`src/rtl/keypad_scanner.sv`:
```
// 4x4 matrix keypad scanner: column scan, press/release debounce, and a
// two-deep history of accepted hex codes feeding a dual seven-segment display.
module keypad_scanner #(
  parameter int SCAN_DIV        = 24000,
  parameter int DEBOUNCE_CYCLES = 960000
) (
  input  logic       clk,
  input  logic       reset,
  input  logic [3:0] rows,
  output logic [3:0] cols,
  output logic [3:0] digit_left,
  output logic [3:0] digit_right,
  output logic       new_key
);

  localparam int DW = (SCAN_DIV > 1) ? $clog2(SCAN_DIV) : 1;
  localparam int CW = (DEBOUNCE_CYCLES > 1) ? $clog2(DEBOUNCE_CYCLES) : 1;
  localparam logic [DW-1:0] DWELL_LAST = DW'(SCAN_DIV - 1);
  localparam logic [CW-1:0] CNT_LAST   = CW'(DEBOUNCE_CYCLES - 1);

  typedef enum logic [1:0] {
    SCAN,
    DEBOUNCE,
    HELD,
    RELEASE
  } state_t;

  state_t          state_reg, state_next;
  logic [3:0]      rows_meta_reg;
  logic [3:0]      rs_reg;
  logic [1:0]      col_reg, col_next;
  logic [3:0]      cols_reg, cols_next;
  logic [DW-1:0]   dwell_reg, dwell_next;
  logic [CW-1:0]   cnt_reg, cnt_next;
  logic [3:0]      pat_reg, pat_next;
  logic [1:0]      row_reg, row_next;
  logic [3:0]      left_reg, left_next;
  logic [3:0]      right_reg, right_next;
  logic            new_key_reg, new_key_next;

  logic [3:0]      rs_low;
  logic            one_low;
  logic [1:0]      low_row;

  function automatic logic [3:0] key_code(input logic [1:0] r, input logic [1:0] c);
    logic [3:0] code;
    case ({r, c})
      4'h0:    code = 4'h1;
      4'h1:    code = 4'h2;
      4'h2:    code = 4'h3;
      4'h3:    code = 4'hA;
      4'h4:    code = 4'h4;
      4'h5:    code = 4'h5;
      4'h6:    code = 4'h6;
      4'h7:    code = 4'hB;
      4'h8:    code = 4'h7;
      4'h9:    code = 4'h8;
      4'hA:    code = 4'h9;
      4'hB:    code = 4'hC;
      4'hC:    code = 4'hE;
      4'hD:    code = 4'h0;
      4'hE:    code = 4'hF;
      default: code = 4'hD;
    endcase
    return code;
  endfunction

  // A single low row identifies the key; several low rows in one column are ambiguous.
  assign rs_low  = ~rs_reg;
  assign one_low = (rs_low != 4'd0) && ((rs_low & (rs_low - 4'd1)) == 4'd0);

  always_comb begin
    low_row = 2'd3;
    if (rs_low[0])      low_row = 2'd0;
    else if (rs_low[1]) low_row = 2'd1;
    else if (rs_low[2]) low_row = 2'd2;
  end

  always_comb begin
    state_next   = state_reg;
    col_next     = col_reg;
    dwell_next   = dwell_reg;
    cnt_next     = cnt_reg;
    pat_next     = pat_reg;
    row_next     = row_reg;
    left_next    = left_reg;
    right_next   = right_reg;
    new_key_next = 1'b0;

    case (state_reg)
      SCAN: begin
        if (dwell_reg == DWELL_LAST) begin
          if (one_low) begin
            state_next = DEBOUNCE;
            pat_next   = rs_reg;
            row_next   = low_row;
            cnt_next   = '0;
          end else begin
            col_next   = col_reg + 2'd1;
            dwell_next = '0;
          end
        end else begin
          dwell_next = dwell_reg + DW'(1);
        end
      end

      DEBOUNCE: begin
        if (rs_reg == pat_reg) begin
          if (cnt_reg == CNT_LAST) begin
            state_next   = HELD;
            left_next    = right_reg;
            right_next   = key_code(row_reg, col_reg);
            new_key_next = 1'b1;
          end else begin
            cnt_next = cnt_reg + CW'(1);
          end
        end else begin
          state_next = SCAN;
          dwell_next = '0;
        end
      end

      HELD: begin
        if (rs_reg == 4'hF) begin
          state_next = RELEASE;
          cnt_next   = '0;
        end
      end

      RELEASE: begin
        if (rs_reg != 4'hF) begin
          state_next = HELD;
        end else if (cnt_reg == CNT_LAST) begin
          state_next = SCAN;
          col_next   = col_reg + 2'd1;
          dwell_next = '0;
        end else begin
          cnt_next = cnt_reg + CW'(1);
        end
      end

      default: state_next = SCAN;
    endcase
  end

  // Column drives come straight from flops so the pins never glitch.
  genvar gi;
  generate
    for (gi = 0; gi < 4; gi++) begin : g_col_drive
      assign cols_next[gi] = (col_next != 2'(gi));
    end
  endgenerate

  always_ff @(posedge clk or posedge reset) begin
    if (reset) begin
      rows_meta_reg <= 4'hF;
      rs_reg        <= 4'hF;
      state_reg     <= SCAN;
      col_reg       <= 2'd0;
      cols_reg      <= 4'b1110;
      dwell_reg     <= '0;
      cnt_reg       <= '0;
      pat_reg       <= 4'hF;
      row_reg       <= 2'd0;
      left_reg      <= 4'd0;
      right_reg     <= 4'd0;
      new_key_reg   <= 1'b0;
    end else begin
      rows_meta_reg <= rows;
      rs_reg        <= rows_meta_reg;
      state_reg     <= state_next;
      col_reg       <= col_next;
      cols_reg      <= cols_next;
      dwell_reg     <= dwell_next;
      cnt_reg       <= cnt_next;
      pat_reg       <= pat_next;
      row_reg       <= row_next;
      left_reg      <= left_next;
      right_reg     <= right_next;
      new_key_reg   <= new_key_next;
    end
  end

  assign cols        = cols_reg;
  assign digit_left  = left_reg;
  assign digit_right = right_reg;
  assign new_key     = new_key_reg;

endmodule

```
`config.mk`:
```
export PLATFORM = asap7
export DESIGN_NAME = keypad_scanner
export DESIGN_NICKNAME = d
export VERILOG_FILES = /design/src/rtl/keypad_scanner.sv
export SDC_FILE = /design/constraint.sdc
export NUM_CORES = 1
export LEC_CHECK = 0
export BUFFER_PORTS_ARGS = -buffer_cell BUFx2_ASAP7_75t_R
export CAP_MARGIN = 10
export CORE_ASPECT_RATIO = 2
export CORE_MARGIN = 1
export CORE_UTILIZATION = 45
export CORNER = TC
export CTS_CLUSTER_SIZE = 14
export DETAILED_ROUTE_END_ITERATION = 6
export GPL_ROUTABILITY_DRIVEN = 1
export SYNTH_ARGS = -nofsm -noshare
export SYNTH_HDL_FRONTEND = slang
export SYNTH_SLANG_ARGS = --single-unit
export TNS_END_PERCENT = 1
```
`constraint.sdc`:
```
# times in ps, capacitances in fF
create_clock -name clk -period 770 [get_ports clk]
set_input_delay 154 -clock clk [delete_from_list [all_inputs] [get_ports clk]]
set_output_delay 154 -clock clk [all_outputs]
set_load 2 [all_outputs]
```
# --- After elaboration in Yosys (flattened, before gate mapping) ---
# Memory sizes are Yosys's and may differ from the RTL's. A register that Yosys moved wholly into a read port is not among the register bits.
# Index checks and enable logic that the tools add are counted.
classes:
  add_sub_neg: 4
  multipliers: 0
  div_mod_pow: 0
  n_lt_le_gt_ge: 0
  eq_ne: 21
  shifts: 0
  muxes: 32
  bitwise: 2
  n_reduce_logical: 11
op_table:
  columns: ["cell", "count"]
  rows:
  - ["2-to-1 mux 20 bit", 6]
  - ["case mux 20 bit (4 select lines)", 1]
  - ["2-to-1 mux 15 bit", 5]
  - ["case mux 15 bit (3 select lines)", 1]
  - ["2-to-1 mux 2 bit", 13]
  - ["adder 20 x 1 -> 20 bit (second input constant)", 1]
  - ["equality test 20 bit (second input constant)", 1]
  - ["inequality test 2 bit (second input constant)", 9]
  - ["adder 15 x 1 -> 15 bit (second input constant)", 1]
  - ["equality test 15 bit (second input constant)", 1]
  - ["AND reduction 5 bit", 3]
  - ["inequality test 3 bit (second input constant)", 3]
  - ["case mux 2 bit (4 select lines)", 1]
  - ["AND reduction 3 bit", 2]
  - ["bitwise AND 4 bit", 1]
  - ["equality test 2 bit (second input constant)", 2]
  - ["equality test 4 bit", 1]
  - ["equality test 4 bit (second input constant)", 1]
  - ["logical NOT 4 bit", 1]
  - ["2-to-1 mux 1 bit", 4]
  - ["inequality test 4 bit (second input constant)", 1]
  - ["inverter 4 bit", 1]
  - ["case mux 2 bit (2 select lines)", 1]
  - ["nonzero test 4 bit", 1]
  - ["other kinds (8)", 8]
word_totals:
  regBits: 62
  latchBits: 0
  ram_bits: 0
  mem_bits_ro: 64
  in_bits: 6
  word_cells: 82
  n_memories: 1
memory_table:
  columns: ["memory", "words", "width", "read_ports", "rd_clocked_by_memory_dff", "write_ports", "line", "rtl"]
  rows:
  - ["(no name shown)", 16, 4, 1, 1, 0, "47", "case ({r, c})"]

# --- Depth between registers and ports, before layout ---
# Gate-level depths: netlist (run 1).
depth:
  ltp_word: 9
  depth_mapped: 8

# --- Worst setup path before layout (run 1) ---
# Ideal clock, no wire load.
synth_timing:
  path_type: "flip-flop to flip-flop"
  startpoint: "reg cnt_reg[3]"
  endpoint: "reg left_reg[3], in the netlist digit_left[3]"
  arrival_ps: 348.2
  required_time_ps: 751.2
  setup_slack_ps: 402.9
  path_stages_with_launch: 8
  n_path_buf: 1
  cell_sequence: "DFFASRHQNx1 > OR5x2 > OR3x2 > OR4x2 > OR4x2 > BUFx6f > NAND2x1 > OA21x2"
synth_via:
  elab_chain_cells: 2
synth_lines:
  columns: ["item", "line", "rtl"]
  rows:
  - ["from (decl)", "34", "logic [CW-1:0] cnt_reg, cnt_next;"]
  - ["from (signal assigned)", "175", "cnt_reg <= cnt_next;"]
  - ["equality test 20 bit", "109", "if (cnt_reg == CNT_LAST) begin"]
  - ["AND reduction 3 bit (no line)", null, null]
  - ["to (signal assigned)", "178", "left_reg <= left_next;"]
  - ["to (decl)", "37", "logic [3:0] left_reg, left_next;"]
# Every way passes these cells.
# A chain may end at the register's enable or synchronous reset.

# --- Final worst setup path (run 1) ---
layout_timing:
  startpoint: "reg cnt_reg[3]"
  endpoint: "reg cnt_reg[8]"
layout_via:
  elab_chain_cells: 4
layout_lines:
  columns: ["item", "line", "rtl"]
  rows:
  - ["adder 20 x 1 -> 20 bit or equality test 20 bit (tied branches)", null, null]
  - ["2-to-1 mux 20 bit *", "109, 133", null]
  - ["2-to-1 mux 20 bit (on tied branches)", "131, 108", null]
  - ["case mux 20 bit (4 select lines) *", "90", "case (state_reg)"]
# Mark *: on every way between the ends. The rest lies on a longest branch, timed or not. The select of a mux whose other input is x is not followed.

==> flow_metrics.env, run 1 <==
export IMPL_remaining_drc_errors=0
export IMPL_place_congestion=0.5444
export IMPL_cts_resized=0
export IMPL_largest_register_ffs=20
export IMPL_grt_pass1_wl_um=1637
export IMPL_fmax_ghz=2.297
export IMPL_initial_core_util_pct=46.00
export IMPL_diodes=0
export IMPL_ys_seq_area_share_pct=45.44
export IMPL_post_route_util_pct=52.63
export IMPL_ant_nets=0
export IMPL_async_flop_share_pct=100.0
export IMPL_period_needed_ps=435.3
export IMPL_core_um2=119.7
export IMPL_routedWlPerCell_um=1.722
export IMPL_leakagePower_nw=46.47
export IMPL_yosysWarnings=1
export IMPL_drt_wl_total_um=1009
export IMPL_grt_max_degree=35
export IMPL_cts_sinks=66
export IMPL_die_x_um=9.821
export IMPL_place_worst_setup_slack_ps=336.7
export IMPL_synthFlopType="DFFASRHQNx1"
export IMPL_worst_slack_ps=334.7
export IMPL_viasPerCell=6.381
export IMPL_rsz0062_at_grt="no"
export IMPL_critPathKind="register to register"
export IMPL_yosysUniqueCellTypes=41
export IMPL_critPathCaptureType="register"
export IMPL_cts_clk_slew_worst_paths_ps=23
export IMPL_syn_area_um2=55.05
export IMPL_min_path_type="register to register"
export IMPL_clock_latency_ps=64
export IMPL_finalSetupTns_ps=0
export IMPL_crit_required_ps=815
export IMPL_num_nets_final=474
export IMPL_slew_headroom_pct=52.16
export IMPL_finalCritPeriodShare_pct=56.53
export IMPL_cp_start_kind="register"
export IMPL_power_w=0.0001383
export IMPL_ys_ff_latch=66
export IMPL_cts_hold_buf=0
export IMPL_final_hold_violation_count=0
export IMPL_cts_root_buf="BUFx4"
export IMPL_fp_row_count=57
export IMPL_cts_tree="built"
export IMPL_cp_max_fo=20
export IMPL_portBuffers=18
export IMPL_setup_violations_final=0
export IMPL_cp_arrival_ps=480
export IMPL_grt_usage_pct=7.418
export IMPL_slew_violations=0
export IMPL_dieArea_um2=173.3
export IMPL_htreeDepth=3
export IMPL_drtIter0Drc=133
export IMPL_skew_ps=4.632
export IMPL_syn_area_per_cell_um2=0.1423
export IMPL_dr_total_vias=3739
export IMPL_maxCapViolCount=0
export IMPL_status="finished, final reports clean"
export IMPL_syn_instance_count=387
export IMPL_syn_to_final_growth_pct=14.41
export IMPL_drive_above_1_share_pct=26.27
export IMPL_mostFrequentLayoutCells="66 x DFFASRHQNx1, 66 x TIEHIx1, 63 x INVx1"
export IMPL_dr_pass1_iters=4
export IMPL_fill_cells=662
export IMPL_cts_max_path_buffers=2
export IMPL_cts_made_buffers=9
export IMPL_ir_drop_mv=0.7921
export IMPL_tightestPinTransition_ps=153.1
export IMPL_post_cts_setup_buffers=0
export IMPL_overflow=0
export IMPL_grt_pass1_vias=3504
export IMPL_power_density_mw_per_mm2=2196
export IMPL_post_dp_hpwl_um=736.2
export IMPL_dieHeight_um=17.64
export IMPL_io_pins=19
-- through the flow --
step                      cells  hold WS (ps)  instance area [um2]
after global placement      571         46.74                61.40
after global routing        586         48.00                62.99
after floorplan             452         46.63                57.90
final                       586         45.60                62.99
after CTS                   586         46.36                62.99
after detailed placement    571         47.29                61.40
-- critical path, stage by stage, from the launching register on --
cell	delay [ps]
DFFASRHQNx1	78
OR5x2	72
OR3x2	49
OR4x2	55
OA21x2	36
NAND2x1	69
AO221x2	54
-- kinds of logic after synthesis --
family	synth area share (%)
other	0.07945
xor gates and xnor gates	2.331
buffers and inverters	7.495
AOI/OAI and AO/OA	20.79
and+or+nand+nor	23.86
DFF	45.44
-- cell usage after synthesis (all sizes together) (3+ instances only) --
library cell | n | area, um2
DFFASRHQN | 66 | 25.02
INV | 64 | 2.799
NOR2 | 27 | 2.362
NAND2 | 24 | 2.274
AO21 | 21 | 1.837
AND3 | 19 | 1.677
OR3 | 17 | 1.502
OA21 | 16 | 1.633
BUF | 15 | 1.327
AO221 | 14 | 2.202
OA211 | 13 | 1.516
OR2 | 12 | 1.108
AND2 | 11 | 0.9623
AND4 | 10 | 1.035
AOI21 | 8 | 0.9331
XNOR2 | 8 | 1.283
OAI22 | 7 | 1.021
OR4 | 7 | 0.7727
OAI21 | 5 | 0.5832
OR5 | 5 | 0.6124
AO32 | 4 | 0.4666
AND5 | 3 | 0.3499
-- routing by layer --
metal	global-route usage, %	wire [um]
M7	0	0
M6	0	0
M5	3.220	38
M4	1.392	49
M3	17.66	584
M2	13.49	336
-- final timing paths --
check                                           start                         end  slack, ps  depth (start not counted)
hold reg to reg            rows_meta_reg[2]$_DFF_PP1_         rs_reg[2]$_DFF_PP1_         46                          1
min in group asynchronous                       reset   dwell_reg[10]$_DFFE_PP0P_        119                          2
hold / removal             rows_meta_reg[2]$_DFF_PP1_         rs_reg[2]$_DFF_PP1_         46                          1
setup reg to reg               cnt_reg[3]$_DFFE_PP0P_      cnt_reg[8]$_DFFE_PP0P_        335                          6
max in group asynchronous                       reset  rows_meta_reg[2]$_DFF_PP1_        496                          3
setup / recovery               cnt_reg[3]$_DFFE_PP0P_      cnt_reg[8]$_DFFE_PP0P_        335                          6
-- layout make-up --
cell class,instances,area [um2],share of cell area [%]
multi-input cells,241,25.86,41.06
repair buffers,20,1.487,2.361
clock buffers,10,1.123,1.782
well taps,114,3.324,5.278
inverters,64,2.814,4.468
flip-flops and latches,66,25.02,39.72
clock inverters,5,0.4666,0.7407
tie cells,66,2.887,4.583
-- power breakdown --
| part | leakage (nW) | internal [W] | switching, W |
|---|---|---|---|
| Sequential | 9.99 | 0.0000608 | 0.000000686 |
| Clock | 1.94 | 0.0000299 | 0.0000399 |
| Combinational | 34.5 | 0.00000160 | 0.00000547 |
Note: power is estimated with default switching activity, not from simulation.
==> inputs of run 2 (changes only) <==
==> constraint.sdc (replaced) <==
# times in ps, capacitances in fF
create_clock -name clk -period 435 [get_ports clk]
set_input_delay 87 -clock clk [delete_from_list [all_inputs] [get_ports clk]]
set_output_delay 87 -clock clk [all_outputs]
set_load 2 [all_outputs]
==> run 2 against run 1 <==
Wire length up 2.0%. Worst setup slack worse by 310 ps. Global-route usage up 0.15 points. Critical path type unchanged.
==> flow_metrics.env, run 2 (same netlist as run 1, synthesis figures left out) <==
export IMPL_cts_made_buffers=9
export IMPL_p_seq_share_pct=43.5
export IMPL_cts_resized=0
export IMPL_design_area_um2=63.70
export IMPL_drtIter0Drc=113
export IMPL_worstPathCellList="OR5x2 -> OR3x2 -> OR4x2 -> OA21x2 -> NAND2x1 -> BUFx6f -> AO221x2"
export IMPL_slew_headroom_pct=56.79
export IMPL_grt_pass1_vias=3591
export IMPL_finalSetupTns_ps=0
export IMPL_ant_nets=0
export IMPL_power_density_mw_per_mm2=3921
export IMPL_sw_frac_of_total_pct=34.42
export IMPL_p_clk_share_pct=51.3
export IMPL_initial_core_util_pct=46.00
export IMPL_syn_to_final_growth_pct=15.70
export IMPL_fmax_ghz=2.456
export IMPL_drt_wl_total_um=1029
export IMPL_pwr_share_comb_pct=5.2
export IMPL_cts_hold_buf=0
export IMPL_crit_required_ps=481
export IMPL_cts_tree="built"
export IMPL_switching_power_w=0.00008597
export IMPL_maxCapViolCount=0
export IMPL_post_dp_hpwl_um=756.6
export IMPL_die_x_um=9.821
export IMPL_final_hold_violation_count=0
export IMPL_largest_register_ffs=20
export IMPL_intPower_w=0.0001637
export IMPL_critPathBufInv=1
export IMPL_cts_root_buf="BUFx4"
export IMPL_dieHeight_um=17.64
export IMPL_remaining_drc_errors=0
export IMPL_post_cts_setup_buffers=0
export IMPL_portBuffers=18
export IMPL_viasPerCell=6.450
export IMPL_holdPathEnd="rows_meta_reg[0]$_DFF_PP1_"
export IMPL_worst_slack_ps=27.81
export IMPL_reg2reg_depth=7
export IMPL_whs_ps=21.23
export IMPL_slew_violations=0
export IMPL_finalCritPeriodShare_pct=93.61
export IMPL_r2r_start="cnt_reg[3]$_DFFE_PP0P_"
export IMPL_final_cells=591
export IMPL_cp_start_kind="register"
export IMPL_leakagePower_nw=47.40
export IMPL_cts_clk_slew_worst_paths_ps=24
export IMPL_place_congestion=0.5415
export IMPL_status="finished, final reports clean"
export IMPL_diodes=0
export IMPL_crit_family="simple AND/OR/NAND/NOR gates"
export IMPL_min_path_type="input pin to register"
export IMPL_mostFrequentLayoutCells="66 x DFFASRHQNx1, 66 x TIEHIx1, 63 x INVx1"
export IMPL_io_pins=19
export IMPL_tightestPinTransition_ps=138.3
export IMPL_skew_ps=4.899
export IMPL_seqCellArea_um2=25.02
export IMPL_grt_max_degree=32
export IMPL_placedCellCount=575
export IMPL_place_worst_setup_slack_ps=35.94
export IMPL_routedWlPerCell_um=1.741
export IMPL_critPathMaxStageDelay_ps=77
export IMPL_critical_path_slowest_cell="DFFASRHQNx1"
export IMPL_place_area_um2=61.80
export IMPL_fp_row_count=57
export IMPL_dieArea_um2=173.3
export IMPL_cp_max_fo=16
export IMPL_dr_total_vias=3812
export IMPL_fill_cells=646
export IMPL_ir_drop_mv=1.972
export IMPL_critPathKind="register to register"
export IMPL_core_um2=119.7
export IMPL_htreeDepth=3
export IMPL_multi_input_area_um2=25.86
export IMPL_setup_violations_final=0
export IMPL_hp_start="rows[0]"
export IMPL_cts_sinks=66
export IMPL_clock_latency_ps=64
export IMPL_grt_pass1_wl_um=1687
export IMPL_cts_max_path_buffers=2
export IMPL_grt_usage_pct=7.571
export IMPL_drive_above_1_share_pct=27.04
export IMPL_cp_arrival_ps=454
export IMPL_critPathCaptureType="register"
export IMPL_r2r_end="cnt_reg[8]$_DFFE_PP0P_"
export IMPL_period_needed_ps=407.2
export IMPL_dr_pass1_iters=4
export IMPL_whs_path_depth=1
export IMPL_overflow=0
export IMPL_r2r_setup_slack_ps=28
export IMPL_rsz0062_at_grt="no"
export IMPL_num_nets_final=478
run 2: changes by cell type in the layout (fill, tap and decap cells not counted):
cell	previous run	this run
CKINVDCx5p33	0	1
BUFx6f	0	1
BUFx3	2	5
INVx3	0	1
INVx6	0	1
BUFx8	0	1
INVx4	3	1
BUFx10	1	0
run 2: worst max path at each step:
stage,cells past startpoint,end,from,slack (ps)
after detailed placement,7,cnt_reg[1]$_DFFE_PP0P_,cnt_reg[3]$_DFFE_PP0P_,36
after global placement,7,cnt_reg[7]$_DFFE_PP0P_,cnt_reg[3]$_DFFE_PP0P_,37
after floorplan,7,digit_left[3]$_DFFE_PP0P_,cnt_reg[3]$_DFFE_PP0P_,68
after CTS,7,cnt_reg[4]$_DFFE_PP0P_,cnt_reg[2]$_DFFE_PP0P_,31
after global routing,7,cnt_reg[8]$_DFFE_PP0P_,cnt_reg[2]$_DFFE_PP0P_,19
final,7,cnt_reg[8]$_DFFE_PP0P_,cnt_reg[3]$_DFFE_PP0P_,28
run 2: cell type report:
| type | count | area share (%) |
|---|---|---|
| Tie cell | 66 | 4.532 |
| Timing Repair Buffer | 24 | 2.976 |
| Inverter | 64 | 4.417 |
| Sequential cell | 66 | 39.28 |
| Clock inverter | 6 | 1.259 |
| Clock buffer | 10 | 1.717 |
| Tap cell | 114 | 5.219 |
| Multi-Input combinational cell | 241 | 40.60 |
run 2: metal layers:
metal	global-route usage (%)	up-vias	routed length [um]
M1	-	1447	-
M6	0	0	0
M3	18.07	159	605
M7	0	-	0
M5	3.004	0	38
M4	1.531	27	45
M2	13.85	2179	339
run 2: through the flow:
step	total power, W	utilization, %
global placement	0.0001251	51.64
detailed placement	0.0001253	51.64
global route	0.0002583	53.23
CTS	0.0002522	53.23
floorplan	0.0001226	-
finish	0.0002497	53.23
run 2: worst register-to-register path, delay by kind of cell (launching register included):
kind / cells / stage delay, ps
and+or+nand+nor: 4 / 208
DFF: 1 / 77
AOI/OAI and AO/OA: 2 / 75
buffers and inverters: 1 / 31
run 2: power by group through the flow:
stage	sequential (W)	combinational [W]	clock [W]
2_1_floorplan	0.000112	0.0000107	0
3_3_place_gp	0.000112	0.0000128	0
3_5_place_dp	0.000112	0.0000130	0
4_1_cts	0.000109	0.0000130	0.000130
5_1_grt	0.000109	0.0000140	0.000136
6_report	0.000109	0.0000130	0.000128
==> inputs of run 3 (changes only) <==
==> constraint.sdc (replaced) <==
# times in ps, capacitances in fF
create_clock -name clk -period 390 [get_ports clk]
set_input_delay 78 -clock clk [delete_from_list [all_inputs] [get_ports clk]]
set_output_delay 78 -clock clk [all_outputs]
set_load 2 [all_outputs]
==> run 3 against run 2 <==
Combinational power increased by 12%. Register-to-register slack got worse by 12 ps. Total power grew 11%. Core utilization increased by 0.67 points. Largest cell class unchanged. Fmax grew 8.9%. Wire length rose by 2.5%. Count of clock-buffer cells in the layout rose by 1. Sequential share of layout area shrank 0.49 points.
==> flow_metrics.env, run 3 (same netlist as run 1, synthesis figures left out) <==
export IMPL_grt_pass1_vias=3570
export IMPL_rsz0062_at_grt="no"
export IMPL_period_needed_ps=373.9
export IMPL_syn_to_final_growth_pct=17.16
export IMPL_cts_clk_slew_worst_paths_ps=24
export IMPL_maxCapViolCount=0
export IMPL_cp_max_fo=20
export IMPL_drt_wl_total_um=1055
export IMPL_dieArea_um2=173.3
export IMPL_critPathCaptureType="register"
export IMPL_cts_resized=0
export IMPL_io_pins=19
export IMPL_drive_above_1_share_pct=28.83
export IMPL_min_path_type="input pin to register"
export IMPL_skew_ps=4.438
export IMPL_portBuffers=18
export IMPL_num_nets_final=490
export IMPL_slew_headroom_pct=65.07
export IMPL_place_area_um2=62.85
export IMPL_multi_input_area_um2=25.86
export IMPL_pwr_share_comb_pct=5.2
export IMPL_diodes=0
export IMPL_final_hold_violation_count=0
export IMPL_ant_nets=0
export IMPL_cts_hold_buf=0
export IMPL_viasPerCell=6.325
export IMPL_cts_sinks=66
export IMPL_seqCellArea_um2=25.02
export IMPL_remaining_drc_errors=0
export IMPL_slew_violations=0
export IMPL_power_density_mw_per_mm2=4281
export IMPL_finalCritPeriodShare_pct=95.88
export IMPL_post_route_util_pct=53.90
export IMPL_p_seq_share_pct=43.9
export IMPL_cts_max_path_buffers=2
export IMPL_overflow=0
export IMPL_cp_arrival_ps=419
export IMPL_cts_root_buf="BUFx4"
export IMPL_critPathKind="register to register"
export IMPL_m3_usage_pct=18.88
export IMPL_grt_usage_pct=7.756
export IMPL_tightestPinTransition_ps=111.8
export IMPL_intPower_w=0.0001848
export IMPL_post_dp_hpwl_um=776.5
export IMPL_drtIter0Drc=105
export IMPL_grt_pass1_wl_um=1695
export IMPL_crit_required_ps=435
export IMPL_die_x_um=9.821
export IMPL_dr_pass1_iters=4
export IMPL_top_usage_layer="M3"
export IMPL_mostFrequentLayoutCells="66 x DFFASRHQNx1, 66 x TIEHIx1, 63 x INVx1"
export IMPL_p_clk_share_pct=50.8
export IMPL_leakagePower_nw=49.85
export IMPL_fill_cells=668
export IMPL_finalSetupTns_ps=0
export IMPL_largest_register_ffs=20
export IMPL_fmax_ghz=2.674
export IMPL_core_um2=119.7
export IMPL_ir_drop_mv=1.517
export IMPL_power_w=0.0002761
export IMPL_setup_violations_final=0
export IMPL_design_area_um2=64.50
export IMPL_cts_made_buffers=9
export IMPL_cp_start_kind="register"
export IMPL_htreeDepth=3
export IMPL_status="finished, final reports clean"
export IMPL_cts_tree="built"
export IMPL_place_congestion=0.5526
export IMPL_dr_total_vias=3814
export IMPL_fp_row_count=57
export IMPL_initial_core_util_pct=46.00
export IMPL_clock_latency_ps=63
export IMPL_use_m2_pct=13.52
export IMPL_dieHeight_um=17.64
export IMPL_m4_usage_pct=1.833
export IMPL_sw_frac_of_total_pct=33.06
export IMPL_routedWlPerCell_um=1.750
export IMPL_switching_power_w=0.00009130
export IMPL_post_cts_setup_buffers=0
export IMPL_grt_max_degree=29
export IMPL_whs_ps=12.80
[run 3: power by group through the flow]
stage                     sequential [W]  clock (W)  combinational [W]
after global placement          0.000125          0          0.0000143
after global routing            0.000121   0.000148          0.0000156
after CTS                       0.000121   0.000143          0.0000144
after floorplan                 0.000125          0          0.0000119
final                           0.000121   0.000140          0.0000145
after detailed placement        0.000125          0          0.0000144
[run 3: cell type report]
class                           instances  area share (%)
Clock inverter                          5          0.7007
Tie cell                               66           4.476
Timing Repair Buffer                   36           4.566
Inverter                               64           4.363
Tap cell                              114           5.154
Clock buffer                           11           1.854
Sequential cell                        66           38.79
Multi-Input combinational cell        241           40.10
[run 3: metrics by stage]
| stage | std cells | setup slack, ps |
|---|---|---|
| final | 603 | 16.06 |
| after global routing | 603 | 6.993 |
| after CTS | 603 | 17.08 |
| after detailed placement | 587 | 20.96 |
| after global placement | 587 | 24.20 |
| after floorplan | 452 | 22.93 |
[run 3: worst paths after layout]
path	depth (start not counted)	startpoint	end	slack, ps
min in group asynchronous	2	reset	digit_left[1]$_DFFE_PP0P_	27
min	1	rows[3]	rows_meta_reg[3]$_DFF_PP1_	13
max	7	cnt_reg[3]$_DFFE_PP0P_	cnt_reg[12]$_DFFE_PP0P_	16
max reg2reg	7	cnt_reg[3]$_DFFE_PP0P_	cnt_reg[12]$_DFFE_PP0P_	16
min reg2reg	1	rows_meta_reg[0]$_DFF_PP1_	rs_reg[0]$_DFF_PP1_	46
max in group asynchronous	3	reset	rows_meta_reg[0]$_DFF_PP1_	269
[run 3: worst max-delay path: stages (launching register included)]
cell         delay, ps
DFFASRHQNx1         64
OR5x2               59
OR3x2               45
OR4x2               55
OA21x2              37
NAND2x1             16
BUFx3               37
AO221x2             39
[run 3: per-layer routing]
layer / up-vias / wire length (um)
M4: 35 / 55
M7: - / 0
M3: 155 / 625
M6: 0 / 0
M5: 0 / 41
M1: 1471 / -
M2: 2153 / 332
